`config.mk`:
```
export PLATFORM = ihp-sg13g2
export DESIGN_NAME = mc_control
export DESIGN_NICKNAME = d
export VERILOG_FILES = /design/src/rtl/mc_control.sv
export SDC_FILE = /design/constraint.sdc
export NUM_CORES = 1
export LEC_CHECK = 0
export ABC_AREA = 1
export BUFFER_PORTS_ARGS = -buffer_cell sg13g2_buf_2
export CAP_MARGIN = 10
export CORE_MARGIN = 22
export CORE_UTILIZATION = 50
export DETAILED_ROUTE_END_ITERATION = 12
export GPL_TIMING_DRIVEN = 0
export PLACE_DENSITY = 0.93
export SLEW_MARGIN = 20
export SYNTH_ARGS = -nofsm -noshare
export SYNTH_HDL_FRONTEND = slang
export SYNTH_SLANG_ARGS = --single-unit
```
`constraint.sdc`:
```
create_clock -name clk -period 1.5 [get_ports clk]
set_input_delay 0.225 -clock clk [delete_from_list [all_inputs] [get_ports clk]]
set_output_delay 0.225 -clock clk [all_outputs]
set_load 0.05 [all_outputs]
```
`src/rtl/mc_control.sv`:
```
// Multicycle RISC-V control FSM: FETCH/DECODE/EXEC/MEM/WB with a sticky TRAP state.
// Strobes come from the registered state; the instruction fields are captured in DECODE.
module mc_control #(
    parameter int unsigned MEM_TIMEOUT = 15,
    parameter int unsigned TO_W        = 4
) (
    input  logic        clk,
    input  logic        reset_n,
    input  logic [31:0] inst,
    input  logic [31:0] rs1,
    input  logic [31:0] rs2,
    input  logic        mem_ready,
    output logic        mem_req,
    output logic        mem_rw,
    output logic [1:0]  mem_val,
    output logic        ir_wen,
    output logic        pc_wen,
    output logic        rf_wen,
    output logic [2:0]  pc_sel,
    output logic [4:0]  alufun,
    output logic        op1sel,
    output logic [1:0]  op2sel,
    output logic [1:0]  wb_sel,
    output logic [2:0]  state,
    output logic        trap
);

    typedef enum logic [2:0] {
        StFetch  = 3'd0,
        StDecode = 3'd1,
        StExec   = 3'd2,
        StMem    = 3'd3,
        StWb     = 3'd4,
        StTrap   = 3'd5
    } state_e;

    typedef enum logic [2:0] {ClsAlu, ClsLoad, ClsStore, ClsBranch, ClsJal} cls_e;

    localparam logic [4:0] AluAdd   = 5'd0;
    localparam logic [4:0] AluSub   = 5'd1;
    localparam logic [4:0] AluSll   = 5'd2;
    localparam logic [4:0] AluSlt   = 5'd3;
    localparam logic [4:0] AluXor   = 5'd4;
    localparam logic [4:0] AluOr    = 5'd5;
    localparam logic [4:0] AluAnd   = 5'd6;
    localparam logic [4:0] AluCopy2 = 5'd7;

    localparam logic       Op1Rs1  = 1'b0;
    localparam logic       Op1Pc   = 1'b1;
    localparam logic [1:0] Op2Rs2  = 2'd0;
    localparam logic [1:0] Op2ImmI = 2'd1;
    localparam logic [1:0] Op2ImmS = 2'd2;
    localparam logic [1:0] Op2ImmU = 2'd3;

    localparam logic [1:0] WbAlu = 2'd0;
    localparam logic [1:0] WbMem = 2'd1;
    localparam logic [1:0] WbPc4 = 2'd2;

    localparam logic [2:0] PcPlus4 = 3'd0;
    localparam logic [2:0] PcJal   = 3'd2;
    localparam logic [2:0] PcBr    = 3'd3;

    state_e            state_q, state_d;
    logic [TO_W-1:0]   cnt_q, cnt_d;
    cls_e              cls_q, cls_d, dec_cls;
    logic [2:0]        funct3_q, funct3_d;
    logic [4:0]        rd_q, rd_d;
    logic [4:0]        alufun_q, alufun_d, dec_alufun;
    logic              op1sel_q, op1sel_d, dec_op1;
    logic [1:0]        op2sel_q, op2sel_d, dec_op2;
    logic              dec_legal;
    logic              br_taken;
    logic              timed_out;
    logic [1:0]        wb_cls;
    logic              unused_inst;

    logic [6:0] opcode;
    logic [2:0] funct3;
    logic [6:0] funct7;

    assign opcode      = inst[6:0];
    assign funct3      = inst[14:12];
    assign funct7      = inst[31:25];
    assign unused_inst = ^inst[24:15];

    always_comb begin
        dec_legal  = 1'b0;
        dec_cls    = ClsAlu;
        dec_alufun = AluAdd;
        dec_op1    = Op1Rs1;
        dec_op2    = Op2Rs2;
        case (opcode)
            7'b0110011: begin
                if (funct7 == 7'b0000000) begin
                    dec_legal = 1'b1;
                    case (funct3)
                        3'b000:  dec_alufun = AluAdd;
                        3'b001:  dec_alufun = AluSll;
                        3'b100:  dec_alufun = AluXor;
                        3'b110:  dec_alufun = AluOr;
                        default: dec_legal  = 1'b0;
                    endcase
                end else if (funct7 == 7'b0100000 && funct3 == 3'b000) begin
                    dec_legal  = 1'b1;
                    dec_alufun = AluSub;
                end
            end
            7'b0010011: begin
                dec_legal = 1'b1;
                dec_op2   = Op2ImmI;
                case (funct3)
                    3'b000: dec_alufun = AluAdd;
                    3'b010: dec_alufun = AluSlt;
                    3'b110: dec_alufun = AluOr;
                    3'b111: dec_alufun = AluAnd;
                    3'b001: begin
                        dec_alufun = AluSll;
                        dec_legal  = (funct7 == 7'b0000000);
                    end
                    default: dec_legal = 1'b0;
                endcase
            end
            7'b0110111: begin
                dec_legal  = 1'b1;
                dec_op2    = Op2ImmU;
                dec_alufun = AluCopy2;
            end
            7'b0000011: begin
                dec_legal = (funct3 < 3'd3);
                dec_cls   = ClsLoad;
                dec_op2   = Op2ImmI;
            end
            7'b0100011: begin
                dec_legal = (funct3 < 3'd3);
                dec_cls   = ClsStore;
                dec_op2   = Op2ImmS;
            end
            7'b1100011: begin
                dec_legal  = (funct3 != 3'b010) && (funct3 != 3'b011);
                dec_cls    = ClsBranch;
                dec_alufun = AluSub;
            end
            7'b1101111: begin
                dec_legal = 1'b1;
                dec_cls   = ClsJal;
                dec_op1   = Op1Pc;
            end
            default: ;
        endcase
    end

    always_comb begin
        br_taken = 1'b0;
        case (funct3_q)
            3'b000:  br_taken = (rs1 == rs2);
            3'b001:  br_taken = (rs1 != rs2);
            3'b100:  br_taken = ($signed(rs1) < $signed(rs2));
            3'b101:  br_taken = ($signed(rs1) >= $signed(rs2));
            3'b110:  br_taken = (rs1 < rs2);
            3'b111:  br_taken = (rs1 >= rs2);
            default: br_taken = 1'b0;
        endcase
    end

    assign timed_out = (cnt_q == TO_W'(MEM_TIMEOUT));
    assign wb_cls    = (cls_q == ClsLoad) ? WbMem : (cls_q == ClsJal) ? WbPc4 : WbAlu;

    // Instruction fields only move in DECODE; inst is a don't-care elsewhere.
    always_comb begin
        cls_d    = cls_q;
        funct3_d = funct3_q;
        rd_d     = rd_q;
        alufun_d = alufun_q;
        op1sel_d = op1sel_q;
        op2sel_d = op2sel_q;
        if (state_q == StDecode) begin
            cls_d    = dec_cls;
            funct3_d = funct3;
            rd_d     = inst[11:7];
            alufun_d = dec_alufun;
            op1sel_d = dec_op1;
            op2sel_d = dec_op2;
        end
    end

    // The counter only advances while waiting in place, so any exit or mem_ready clears it.
    always_comb begin
        state_d = state_q;
        cnt_d   = '0;
        mem_req = 1'b0;
        mem_rw  = 1'b0;
        mem_val = 2'd0;
        ir_wen  = 1'b0;
        pc_wen  = 1'b0;
        rf_wen  = 1'b0;
        pc_sel  = PcPlus4;
        wb_sel  = WbAlu;
        trap    = 1'b0;
        case (state_q)
            StFetch: begin
                mem_req = 1'b1;
                if (mem_ready) begin
                    ir_wen  = 1'b1;
                    state_d = StDecode;
                end else if (timed_out) begin
                    state_d = StTrap;
                end else begin
                    cnt_d = cnt_q + TO_W'(1);
                end
            end
            StDecode: state_d = dec_legal ? StExec : StTrap;
            StExec: begin
                wb_sel = wb_cls;
                case (cls_q)
                    ClsLoad, ClsStore: state_d = StMem;
                    ClsBranch: begin
                        pc_wen  = 1'b1;
                        pc_sel  = br_taken ? PcBr : PcPlus4;
                        state_d = StFetch;
                    end
                    ClsJal: begin
                        pc_sel  = PcJal;
                        state_d = StWb;
                    end
                    default: state_d = StWb;
                endcase
            end
            StMem: begin
                mem_req = 1'b1;
                mem_rw  = (cls_q == ClsStore);
                mem_val = (funct3_q[1:0] == 2'b10) ? 2'd0 : (funct3_q[1:0] == 2'b01) ? 2'd1 : 2'd2;
                wb_sel  = wb_cls;
                if (mem_ready) begin
                    if (cls_q == ClsStore) begin
                        pc_wen  = 1'b1;
                        state_d = StFetch;
                    end else begin
                        state_d = StWb;
                    end
                end else if (timed_out) begin
                    state_d = StTrap;
                end else begin
                    cnt_d = cnt_q + TO_W'(1);
                end
            end
            StWb: begin
                rf_wen  = (rd_q != 5'd0);
                pc_wen  = 1'b1;
                pc_sel  = (cls_q == ClsJal) ? PcJal : PcPlus4;
                wb_sel  = wb_cls;
                state_d = StFetch;
            end
            StTrap: begin
                trap    = 1'b1;
                state_d = StTrap;
            end
            default: state_d = StTrap;
        endcase
    end

    always_ff @(posedge clk or negedge reset_n) begin
        if (!reset_n) begin
            state_q  <= StFetch;
            cnt_q    <= '0;
            cls_q    <= ClsAlu;
            funct3_q <= 3'd0;
            rd_q     <= 5'd0;
            alufun_q <= AluAdd;
            op1sel_q <= Op1Rs1;
            op2sel_q <= Op2Rs2;
        end else begin
            state_q  <= state_d;
            cnt_q    <= cnt_d;
            cls_q    <= cls_d;
            funct3_q <= funct3_d;
            rd_q     <= rd_d;
            alufun_q <= alufun_d;
            op1sel_q <= op1sel_d;
            op2sel_q <= op2sel_d;
        end
    end

    assign state  = state_q;
    assign alufun = alufun_q;
    assign op1sel = op1sel_q;
    assign op2sel = op2sel_q;

endmodule
```
# Word-level counts from Yosys, hierarchy flattened
# Index checks and enable logic that the tools add are counted.
# classes
add_sub_neg	1
order_cmp	5
n_eq_ne	34
mux	44
reduce_logical	15
# op_table
op	count
>= comparator 32 bit	2
less-than comparator 32 bit	2
equality test 32 bit	1
inequality test 32 bit	1
equality test 3 bit, second input constant	10
equality test 7 x 6 -> 1 bit, second input constant	4
case mux 3 bit (4 select lines)	2
case mux 5 bit (4 select lines)	1
2-to-1 mux 2 bit	8
equality test 3 x 2 -> 1 bit, second input constant	5
2-to-1 mux 3 bit	5
case mux 3 bit (5 select lines)	1
equality test 7 bit, second input constant	2
2-to-1 mux 1 bit	14
equality test 3 x 1 -> 1 bit, second input constant	4
2-to-1 mux 4 bit	3
OR reduction 2 bit	5
zero test 3 bit	3
case mux 3 bit (3 select lines)	1
case mux 2 bit (2 select lines)	2
OR reduction 4 bit	2
equality test 7 x 2 -> 1 bit, second input constant	1
equality test 7 x 5 -> 1 bit, second input constant	1
zero test 7 bit	1
16 further kinds	18
# totals
regBits	26
in_bits	99
out_inout_bits	24
elab_cells	107

# Logic depth before layout (Yosys ltp)
# Gate-level depths: netlist (run 1).
# logic_depth
depth_word	7
mapped_depth	21
mapped_depth_nobuf	21

# Worst setup path after synthesis (run 1)
# Ideal clock, no wire load.
# synth_timing
path_kind	register -> output
startpoint	register state_q[0] (netlist: state[0])
endpoint	output port pc_wen
t_arrival_ns	1.421
required_time_ns	1.275
path_slack_ns	-0.146
path_stages_with_launch	7
n_path_buf	0
path_cell_list	dfrbpq_1 -> inv_1 -> nor3_1 -> inv_1 -> nor2_1 -> nand2_1 -> nand3_1
# synth_between
elab_chain_len	2
word_cells_on_any_way	4
cone_classes	eq/ne (3); mux (1)
# synth_rtl
item	line	rtl
from (decl)	63	state_e state_q, state_d;
from (signal assigned)	263	state_q <= StFetch;
from (signal assigned)	272	state_q <= state_d;
equality test 3 bit / equality test 3 x 2 -> 1 bit (equally long branches)	199	case (state_q)
case mux 1 bit (3 select lines) *	199	
to (decl)	17	output logic pc_wen,
# Mark *: on every way between the ends. The rest lies on a longest branch, timed or not.

# Worst setup path in the final report (run 1)
# layout_timing
startpoint	input port rs2[13]
endpoint	output port pc_sel[0]
# layout_between
elab_chain_len	5
word_cells_on_any_way	10
cone_classes	order compare (4); eq/ne (2); mux (4)
# layout_rtl
item	line	rtl
from (decl)	11	input logic [31:0] rs2,
>= comparator 32 bit, or another cell as far along	160	3'b111: br_taken = (rs1 >= rs2);
case mux 1 bit (6 select lines) *	154	case (funct3_q)
2-to-1 mux 2 bit *	218	pc_sel = br_taken ? PcBr : PcPlus4;
case mux 2 bit (2 select lines) *	214	case (cls_q)
case mux 2 bit (2 select lines) *	199	
to (decl)	19	output logic [2:0] pc_sel,
# Marks and branches as above.

==> run_results.csv, run 1 <==
group,metric,value,unit
worst_setup_path,path_buf_inv,5,
placed_design,io_buffers,109,
layout,final_common_cell,"buf_2",
layout,fill_cells,421,
route,ant_nets,0,
route,drcViolationCount,0,
route,num_vias,3073,
placed_design,place_inst,528,
clock_network,path_clk_slew,40,ps
yosys,ys_seq_area_share,25.79,%
global_route,grt_start_max_net_pins,9,
worst_setup_path,cpLargestDelayFamily,"simple AND/OR/NAND/NOR gates",
clock_network,cts_buffers,5,
global_route,grt_pass1_wl,18.21,mm
timing,drv_fanout,0,
layout,stdcell_count,557,
layout,antennaDiodeCount,0,
timing,worst_slew_pin_slew,233.4,ps
hold_path,hp-class,"primary input to flop",
timing,finalCritPeriodShare,118.0,%
worst_setup_path,critical_path.cell_chain,"buf_2 > inv_2 > a22oi_1 > nand3_1 > nor2b_2 > nand2_2 > inv_1 > nand2_1 > nand2_1 > nand2_1 > nand2_2 > nand2_2 > nand3_1 > nand3_1 > nand2_2 > nand2_2 > inv_2 > buf_8",
outcome,failed_checks,"negative setup slack",
flow_run,max_cap_violations,0,
yosys,synth_top_area_share,25.79,%
yosys,ys_types,29,
die,start_util,51.72,%
yosys,ys_ff_latch,23,
global_route,gr-total-overflow,0,
power_and_ir_drop,power.density,233.9,mW/mm2
power_and_ir_drop,ir_drop,4.551,mV
die,die_h,137.5,um
clock_network,clk_latency,190,ps
layout,final_area,0.005995,mm2
global_route,antenna_found_initial,0,
timing,fin_skew,3.523,ps
die,core_area,0.008448,mm2
route,route.detailed.wl_per_inst,21.54,um
route,drtPass1Iterations,4,
die,rows,24,
layout,fin_nets,657,
worst_setup_path,critPathCaptureType,"primary output",
yosys,synth.area.top_cells,"dfrbpq_1 26%, nand2_1 13%, inv_1 8.8%",
global_route,grt_usage,8.220,%
layout,final_cell_mix,"99 x buf_2, 70 x nand2_1, 66 x inv_1",
global_route,grt_pass1_vias,2989,
die,die_area,0.01890,mm2
yosys,syn-cell-area,0.004369,mm2
worst_setup_path,crit_type,"primary input to primary output",
yosys,avgSynthCellArea,10.63,um2
route,drtIter0Drc,196,
clock_network,cts_tree,"done",
power_and_ir_drop,leakage,194.7,nW
timing,drv_slew,0,
timing,fin_ws,-269.5,ps
worst_setup_path,slowest_delay,180,ps
timing,rsz0062_at_grt,"true",
worst_setup_path,start_kind,"primary input",
worst_setup_path,crit_path_frequent_cell,"nand2_2",
die,taps,0,
timing,hold-worst-slack,225.1,ps
die,fp.dieW,137.5,um
yosys,yosysTopAreaCell,"dfrbpq_1",
layout,final_util,70.96,%
clock_network,cts_sinks,23,
route,avgViaCountPerCell,5.517,
timing,hold_viol_final,0,
worst_setup_path,crit_required,1270,ps
layout,drive_above_1_share,31.60,%
clock_network,clockBufferDepth,2,
die,ios,123,
timing,maxSlewHeadroom,90.69,%
worst_setup_path,crit_arrival,1540,ps
timing,period_needed,1770,ps
route,wl,12.00,mm
worst_setup_path,crit_slowest_cell,"nand3_1",
placed_design,dpl_worst_slack,-282.2,ps
placed_design,placed_cell_area,0.005432,mm2
placed_design,hpwl,9.953,mm
worst_setup_path,crit_path_max_fanout,3,
timing,fmax,565.1,MHz
yosys,yosysWarnings,1,
layout,syn_to_final_growth,37.21,%
clock_network,h-tree-depth,2,
placed_design,place.gp.congestion,0.5918,
outcome,status,"finished with violations",
yosys,syn_inst,411,
clock_network,clockRootBuffer,"buf_4",
timing,setup-violations-final,2,
## layout make-up
type | instances | area (um2) | area share (%)
clock buffer | 5 | 72.58 | 1.211
tie | 3 | 21.77 | 0.3632
inverter | 80 | 495.3 | 8.263
multi-input combinational | 302 | 2849 | 47.52
sequential | 23 | 1127 | 18.80
clock inverter | 1 | 5.443 | 0.09080
timing repair buffer | 138 | 1388 | 23.15
buffer | 5 | 36.29 | 0.6053
## synth_stat cells (all sizes together)
master,n
nand2,90
inv,80
nor2,52
a21oi,28
nor3,25
dfrbpq,23
o21ai,21
nand3,17
a22oi,12
nor2b,12
nand2b,9
nand4,9
a21o,8
buf,5
mux2,5
nor4,5
and2,4
xor2,2
and4,1
nand3b,1
tielo,1
xnor2,1
## logic make-up after synthesis
kind of cell	count (synthesis)	synth area share [%]
xor+xnor	3	0.9968
flops	23	25.79
compound gates	69	16.10
mux	5	2.077
other cells	1	0.1661
simple gates	225	43.44
buf+inv	85	11.42
## final timing paths
check	from	to	slack [ps]	depth (start not counted)
worst max-delay path	rs2[13]	pc_sel[0]	-270	18
worst min-delay path	inst[7]	rd_q[0]	230	2
worst max register to register	state[0]	alufun[2]	100	9
worst min register to register	cnt_q[0]	cnt_q[0]	280	1
max in group asynchronous	reset_n	state[1]	870	3
min in group asynchronous	reset_n	state[2]	320	2
## sequential cells by signal, indices dropped and copies added, names as in the netlist
name and cells:
funct3_q 3, cls_q 3, cnt_q 4, alufun 3
rd_q 5, op2sel 2, state 3
## metrics by stage
stage	setup TNS, ps	total power [mW]
6_report	-536.4	1.402
3_3_place_gp	-482.3	1.084
2_1_floorplan	0	0.9653
5_1_grt	-829.0	1.460
4_1_cts	-456.6	1.368
3_5_place_dp	-549.1	1.100
## where the power goes
part           internal (mW)  switching, mW
Combinational          0.165          0.184
Sequential             0.797       0.000467
Clock                  0.125          0.131
## worst register-to-register path, stage delays in order, from the launching register on
cell	delay [ps]
dfrbpq_1	250
inv_1	130
nor3_1	120
buf_1	120
buf_1	190
inv_2	130
nor2_1	170
inv_1	60
o21ai_1	50
o21ai_1	60
## what timing repair did
action                                 4_1_cts  5_1_grt
gates resized for setup                     16       28
setup buffers                                9       14
setup endpoints to repair                    5        5
hold buffers                                 0        0
pin swaps                                   13       13
endpoints found under the hold margin        0        0
## per-layer routing
layer	wire, um	GRT usage (%)	up-vias
Metal1	-	-	1629
Metal4	591	0.02444	0
Metal2	6684	22.44	1348
Metal3	4724	11.79	96
Metal5	0	0	-
(Power assumes the default switching activity.)
==> run 2: changes to the inputs <==
Settings changed: BUFFER_PORTS_ARGS -buffer_cell sg13g2_buf_2 to -buffer_cell sg13g2_buf_4.
==> run_results.csv, run 2 (synthesis results as in run 1) <==
group,metric,value,unit
outcome,status,"finished with violations",
outcome,failed_checks,"negative setup slack",
timing,finalCritPeriodShare,119.1,%
route,drcViolationCount,0,
worst_setup_path,crit_type,"primary input to primary output",
clock_network,cts_sinks,23,
layout,drive_above_1_share,31.13,%
timing,drv_fanout,0,
timing,hold_viol_final,0,
layout,reg.largest.list,"rd_q (5), cnt_q (4)",
timing,worst_slew_pin_slew,231.6,ps
global_route,grt_pass1_vias,3014,
die,die_area,0.01890,mm2
layout,stdcell_count,559,
timing,fmax,559.9,MHz
die,fp.dieW,137.5,um
worst_setup_path,timing.rr.end,"funct3_q[0]",
layout,largest_register_ffs,5,
global_route,gr-total-overflow,0,
power_and_ir_drop,power.density,222.0,mW/mm2
global_route,antenna_found_initial,0,
die,rows,24,
placed_design,io_buffers,109,
timing,fin_skew,2.580,ps
placed_design,place.gp.congestion,0.5888,
clock_network,cts_tree,"done",
clock_network,clockBufferDepth,2,
flow_run,max_cap_violations,0,
timing,maxSlewHeadroom,90.76,%
route,avgViaCountPerCell,5.662,
worst_setup_path,regToRegSetupSlack,160,ps
layout,final_area,0.006472,mm2
placed_design,hpwl,10.42,mm
clock_network,path_clk_slew,40,ps
route,wl,12.78,mm
layout,fill_cells,389,
power_and_ir_drop,power,1.437,mW
worst_setup_path,crit_arrival,1560,ps
power_and_ir_drop,clock_power_share,17.7,%
die,ios,123,
global_route,grt_pass1_wl,19.41,mm
clock_network,hold_buffers,0,
route,ant_nets,0,
power_and_ir_drop,ir_drop,1.688,mV
power_and_ir_drop,p_int,1.124,mW
clock_network,clockRootBuffer,"buf_4",
layout,antennaDiodeCount,0,
worst_setup_path,worst_r2r_path_depth,8,
power_and_ir_drop,power.share.sequential,55.5,%
timing,drv_slew,0,
worst_setup_path,r2r_start,"state[0]",
clock_network,clk_latency,190,ps
placed_design,placed_cell_area,0.006018,mm2
placed_design,place_inst,527,
route,route.detailed.wl_per_inst,22.86,um
route,num_vias,3165,
timing,rsz0062_at_grt,"true",
power_and_ir_drop,power_frac_comb,26.8,%
power_and_ir_drop,leakage,178.2,nW
global_route,grt_start_max_net_pins,9,
layout,final_common_cell,"buf_4",
clock_network,cts_buffers,5,
die,die_h,137.5,um
route,drtIter0Drc,209,
power_and_ir_drop,p_sw_share,21.75,%
power_and_ir_drop,p_sw,312.6,uW
timing,fin_ws,-286.2,ps
timing,setup-violations-final,2,
layout,fin_nets,659,
worst_setup_path,crit_path_max_fanout,3,
worst_setup_path,critPathCapture,"pc_sel[1]",
worst_setup_path,crit_start,"rs1[30]",
worst_setup_path,critPathCaptureType,"primary output",
layout,regMostFlops,"rd_q",
layout,syn_to_final_growth,48.13,%
worst_setup_path,crit_required,1270,ps
timing,period_needed,1786,ps
die,core_area,0.008448,mm2
worst_setup_path,start_kind,"primary input",
hold_path,hp-class,"primary input to async pin",
die,start_util,51.72,%
die,taps,0,
timing,timing.setup.tns,-560.9,ps
global_route,grt_usage,8.762,%
layout,final_cell_mix,"108 x buf_4, 73 x nand2_1, 68 x inv_1",
clock_network,h-tree-depth,2,
route,drtPass1Iterations,4,
==> run 2: cell types whose count changed in the layout (fill, tap and decap cells not counted), moves of 2 or more <==
cell	delta
nand2_2	-3
inv_1	+2
buf_4	+103
buf_8	-3
nand2_1	+3
buf_2	-97
==> run 2: layer usage <==
layer | global-route usage [%] | wire length (um)
Metal4 | 0.09778 | 772
Metal5 | 0 | 18
Metal3 | 11.93 | 4863
Metal2 | 24.69 | 7121
==> run 2: through the flow <==
stage                     utilization (%)  setup slack, ps  hold WS, ps
after detailed placement            71.24           -260.7        263.7
after global placement              70.81           -236.4        254.6
after global routing                76.61           -390.3        205.5
final                               76.61           -286.2        215.8
after CTS                           74.14           -216.5        210.7
after floorplan                         -            3.907        246.3
==> run 2: power groups by stage <==
stage / clock (mW) / sequential, mW / combinational [mW]
finish: 0.255 / 0.797 / 0.385
detailed placement: 0 / 0.807 / 0.342
CTS: 0.257 / 0.797 / 0.357
global route: 0.279 / 0.796 / 0.420
floorplan: 0 / 0.809 / 0.156
global placement: 0 / 0.807 / 0.328
==> run 2: cell type report <==
cell class,instances,area [um2],area share (%)
flip-flops and latches,23,1127,17.41
clock inverters,1,5.443,0.08410
repair buffers,140,1887,29.16
clock buffers,5,72.58,1.121
multi-input cells,302,2841,43.90
tie cells,3,21.77,0.3364
plain buffers,5,36.29,0.5607
inverters,80,480.8,7.429
==> run 2: timing repair <==
item                       in CTS  in global routing
pin swaps                      12                 20
setup buffers                   8                 18
setup endpoints to repair       3                  8
gates resized for setup        12                 20
==> run 2: worst min-delay path by stage <==
stage                    end  slack, ps  depth (start not counted)
floorplan           cnt_q[0]        250                          1
global placement    cnt_q[0]        250                          1
detailed placement  cnt_q[0]        260                          1
CTS                 state[2]        210                          1
global route        state[2]        210                          1
finish              state[2]        220                          1
==> run 2: worst max-delay path, stage by stage <==
cell and delay, ps:
buf_16 50, inv_8 20, a22oi_1 130, nand2_2 90
nor3_2 120, and2_2 150, nand2_2 60, nor3_2 120
buf_1 100, a21o_1 100, nand4_1 100, nand2_2 70
nand2_2 80, nand2_2 50, buf_8 90
==> run 3: changes to the inputs <==
Settings changed: CORE_ASPECT_RATIO from default to 0.6, REMOVE_ABC_BUFFERS from default to 1.
==> run_results.csv, run 3 (synthesis results as in run 1) <==
group,metric,value,unit
worst_setup_path,crit_type,"primary input to primary output",
power_and_ir_drop,ir_drop,4.019,mV
layout,antennaDiodeCount,0,
clock_network,clk_latency,190,ps
route,num_vias,3188,
route,ant_nets,0,
timing,hold_viol_final,0,
timing,timing.setup.tns,-549.0,ps
clock_network,cts_sinks,23,
layout,syn_to_final_growth,48.13,%
placed_design,hpwl,11.03,mm
clock_network,cts_buffers,5,
global_route,grt_start_max_net_pins,9,
worst_setup_path,critPathCaptureType,"primary output",
route,wl,12.99,mm
worst_setup_path,crit_start,"rs2[14]",
timing,fin_ws,-277.2,ps
route,route.detailed.wl_per_inst,23.50,um
flow_run,max_cap_violations,0,
die,ios,123,
hold_path,min_to,"funct3_q[0]",
clock_network,clockRootBuffer,"buf_4",
placed_design,place_inst,524,
die,fp.dieW,164.7,um
die,die_h,116.4,um
clock_network,path_clk_slew,40,ps
worst_setup_path,crit_arrival,1550,ps
worst_setup_path,crit_required,1270,ps
worst_setup_path,regToRegSetupSlack,140,ps
global_route,grt_pass1_wl,19.63,mm
timing,maxSlewHeadroom,90.93,%
hold_path,hp-class,"primary input to flop",
power_and_ir_drop,leakage,166.2,nW
hold_path,hp-start,"inst[12]",
timing,fin_skew,4.408,ps
die,rows,18,
layout,regMostFlops,"rd_q",
layout,largest_register_ffs,5,
timing,rsz0062_at_grt,"true",
route,drtPass1Iterations,4,
placed_design,place.gp.congestion,0.5601,
worst_setup_path,timing.rr.end,"alufun[2]",
outcome,failed_checks,"negative setup slack",
die,start_util,53.30,%
global_route,gr-total-overflow,0,
worst_setup_path,r2r_start,"state[0]",
layout,final_common_cell,"buf_4",
layout,stdcell_count,553,
die,die_area,0.01917,mm2
power_and_ir_drop,power.density,224.4,mW/mm2
global_route,antenna_found_initial,0,
layout,drive_above_1_share,31.46,%
timing,period_needed,1777,ps
layout,reg.largest.list,"rd_q (5), cnt_q (4)",
placed_design,io_buffers,109,
timing,worst_slew_pin_slew,227.4,ps
die,core_area,0.008197,mm2
route,avgViaCountPerCell,5.765,
layout,final_cell_mix,"107 x buf_4, 71 x nand2_1, 69 x inv_1",
route,drtIter0Drc,184,
timing,finalCritPeriodShare,118.5,%
timing,drv_fanout,0,
global_route,grt_usage,8.828,%
outcome,status,"finished with violations",
timing,fmax,562.7,MHz
layout,fin_nets,653,
global_route,grt_pass1_vias,3094,
worst_setup_path,start_kind,"primary input",
worst_setup_path,worst_r2r_path_depth,9,
die,taps,0,
hold_path,min_path_cells,3,
clock_network,clockBufferDepth,2,
worst_setup_path,crit_path_max_fanout,3,
route,drcViolationCount,0,
timing,drv_slew,0,
timing,setup-violations-final,2,
clock_network,cts_tree,"done",
clock_network,h-tree-depth,2,
## run 3: worst max path at each step
stage | end | slack (ps) | cells past startpoint
3_5_place_dp | pc_sel[0] | -280 | 15
6_report | pc_sel[1] | -280 | 18
2_1_floorplan | alufun[2] | -380 | 7
5_1_grt | pc_sel[0] | -400 | 16
4_1_cts | pc_sel[1] | -210 | 18
3_3_place_gp | alufun[2] | -680 | 7
## run 3: per-layer routing
| layer | global-route usage, % | wire length [um] |
|---|---|---|
| Metal2 | 21.95 | 6676 |
| Metal4 | 0.3515 | 727 |
| Metal5 | 0 | 0 |
| Metal3 | 13.88 | 5590 |
## run 3: worst max-delay path: stages
cell and delay [ps]:
buf_4 70, inv_1 50, a22oi_1 130, nand3_1 170
buf_1 110, nor3_1 90, nor3_1 70, nand2_1 50
nand2_1 70, nand2_2 40, nand2_2 60, nand2_2 50
nand2_2 40, nand3_1 40, nand2_1 70, nand2_2 60
nand2_2 50, buf_8 90
## run 3: what timing repair did
item,in CTS,in global routing
setup endpoints to repair,3,7
hold buffers,0,0
gates resized for setup,22,18
setup buffers,13,10
pin swaps,10,14
## run 3: through the flow
step	hold WS, ps	utilization [%]	area, um2	setup slack (ps)	power, mW
after floorplan	246.3	-	4347	-375.1	0.9638
after global placement	259.9	72.33	5929	-675.4	1.136
after detailed placement	260.7	72.95	5980	-282.0	1.153
after CTS	218.0	76.74	6291	-206.8	1.429
after global routing	217.1	78.95	6472	-398.1	1.512
final	225.2	78.95	6472	-277.2	1.453
## run 3: cell type report
type,instances,area (um2)
clock buffers,5,72.58
clock inverters,1,5.443
fillers,356,1725
inverters,80,497.1
multi-input cells,302,2836
flip-flops and latches,23,1127
tie cells,3,21.77
repair buffers,139,1912
## run 3: where the power goes
group          internal, mW  switching [mW]
Combinational         0.208           0.188
Sequential            0.797        0.000435
Clock                 0.125           0.135
Total                  1.13           0.323
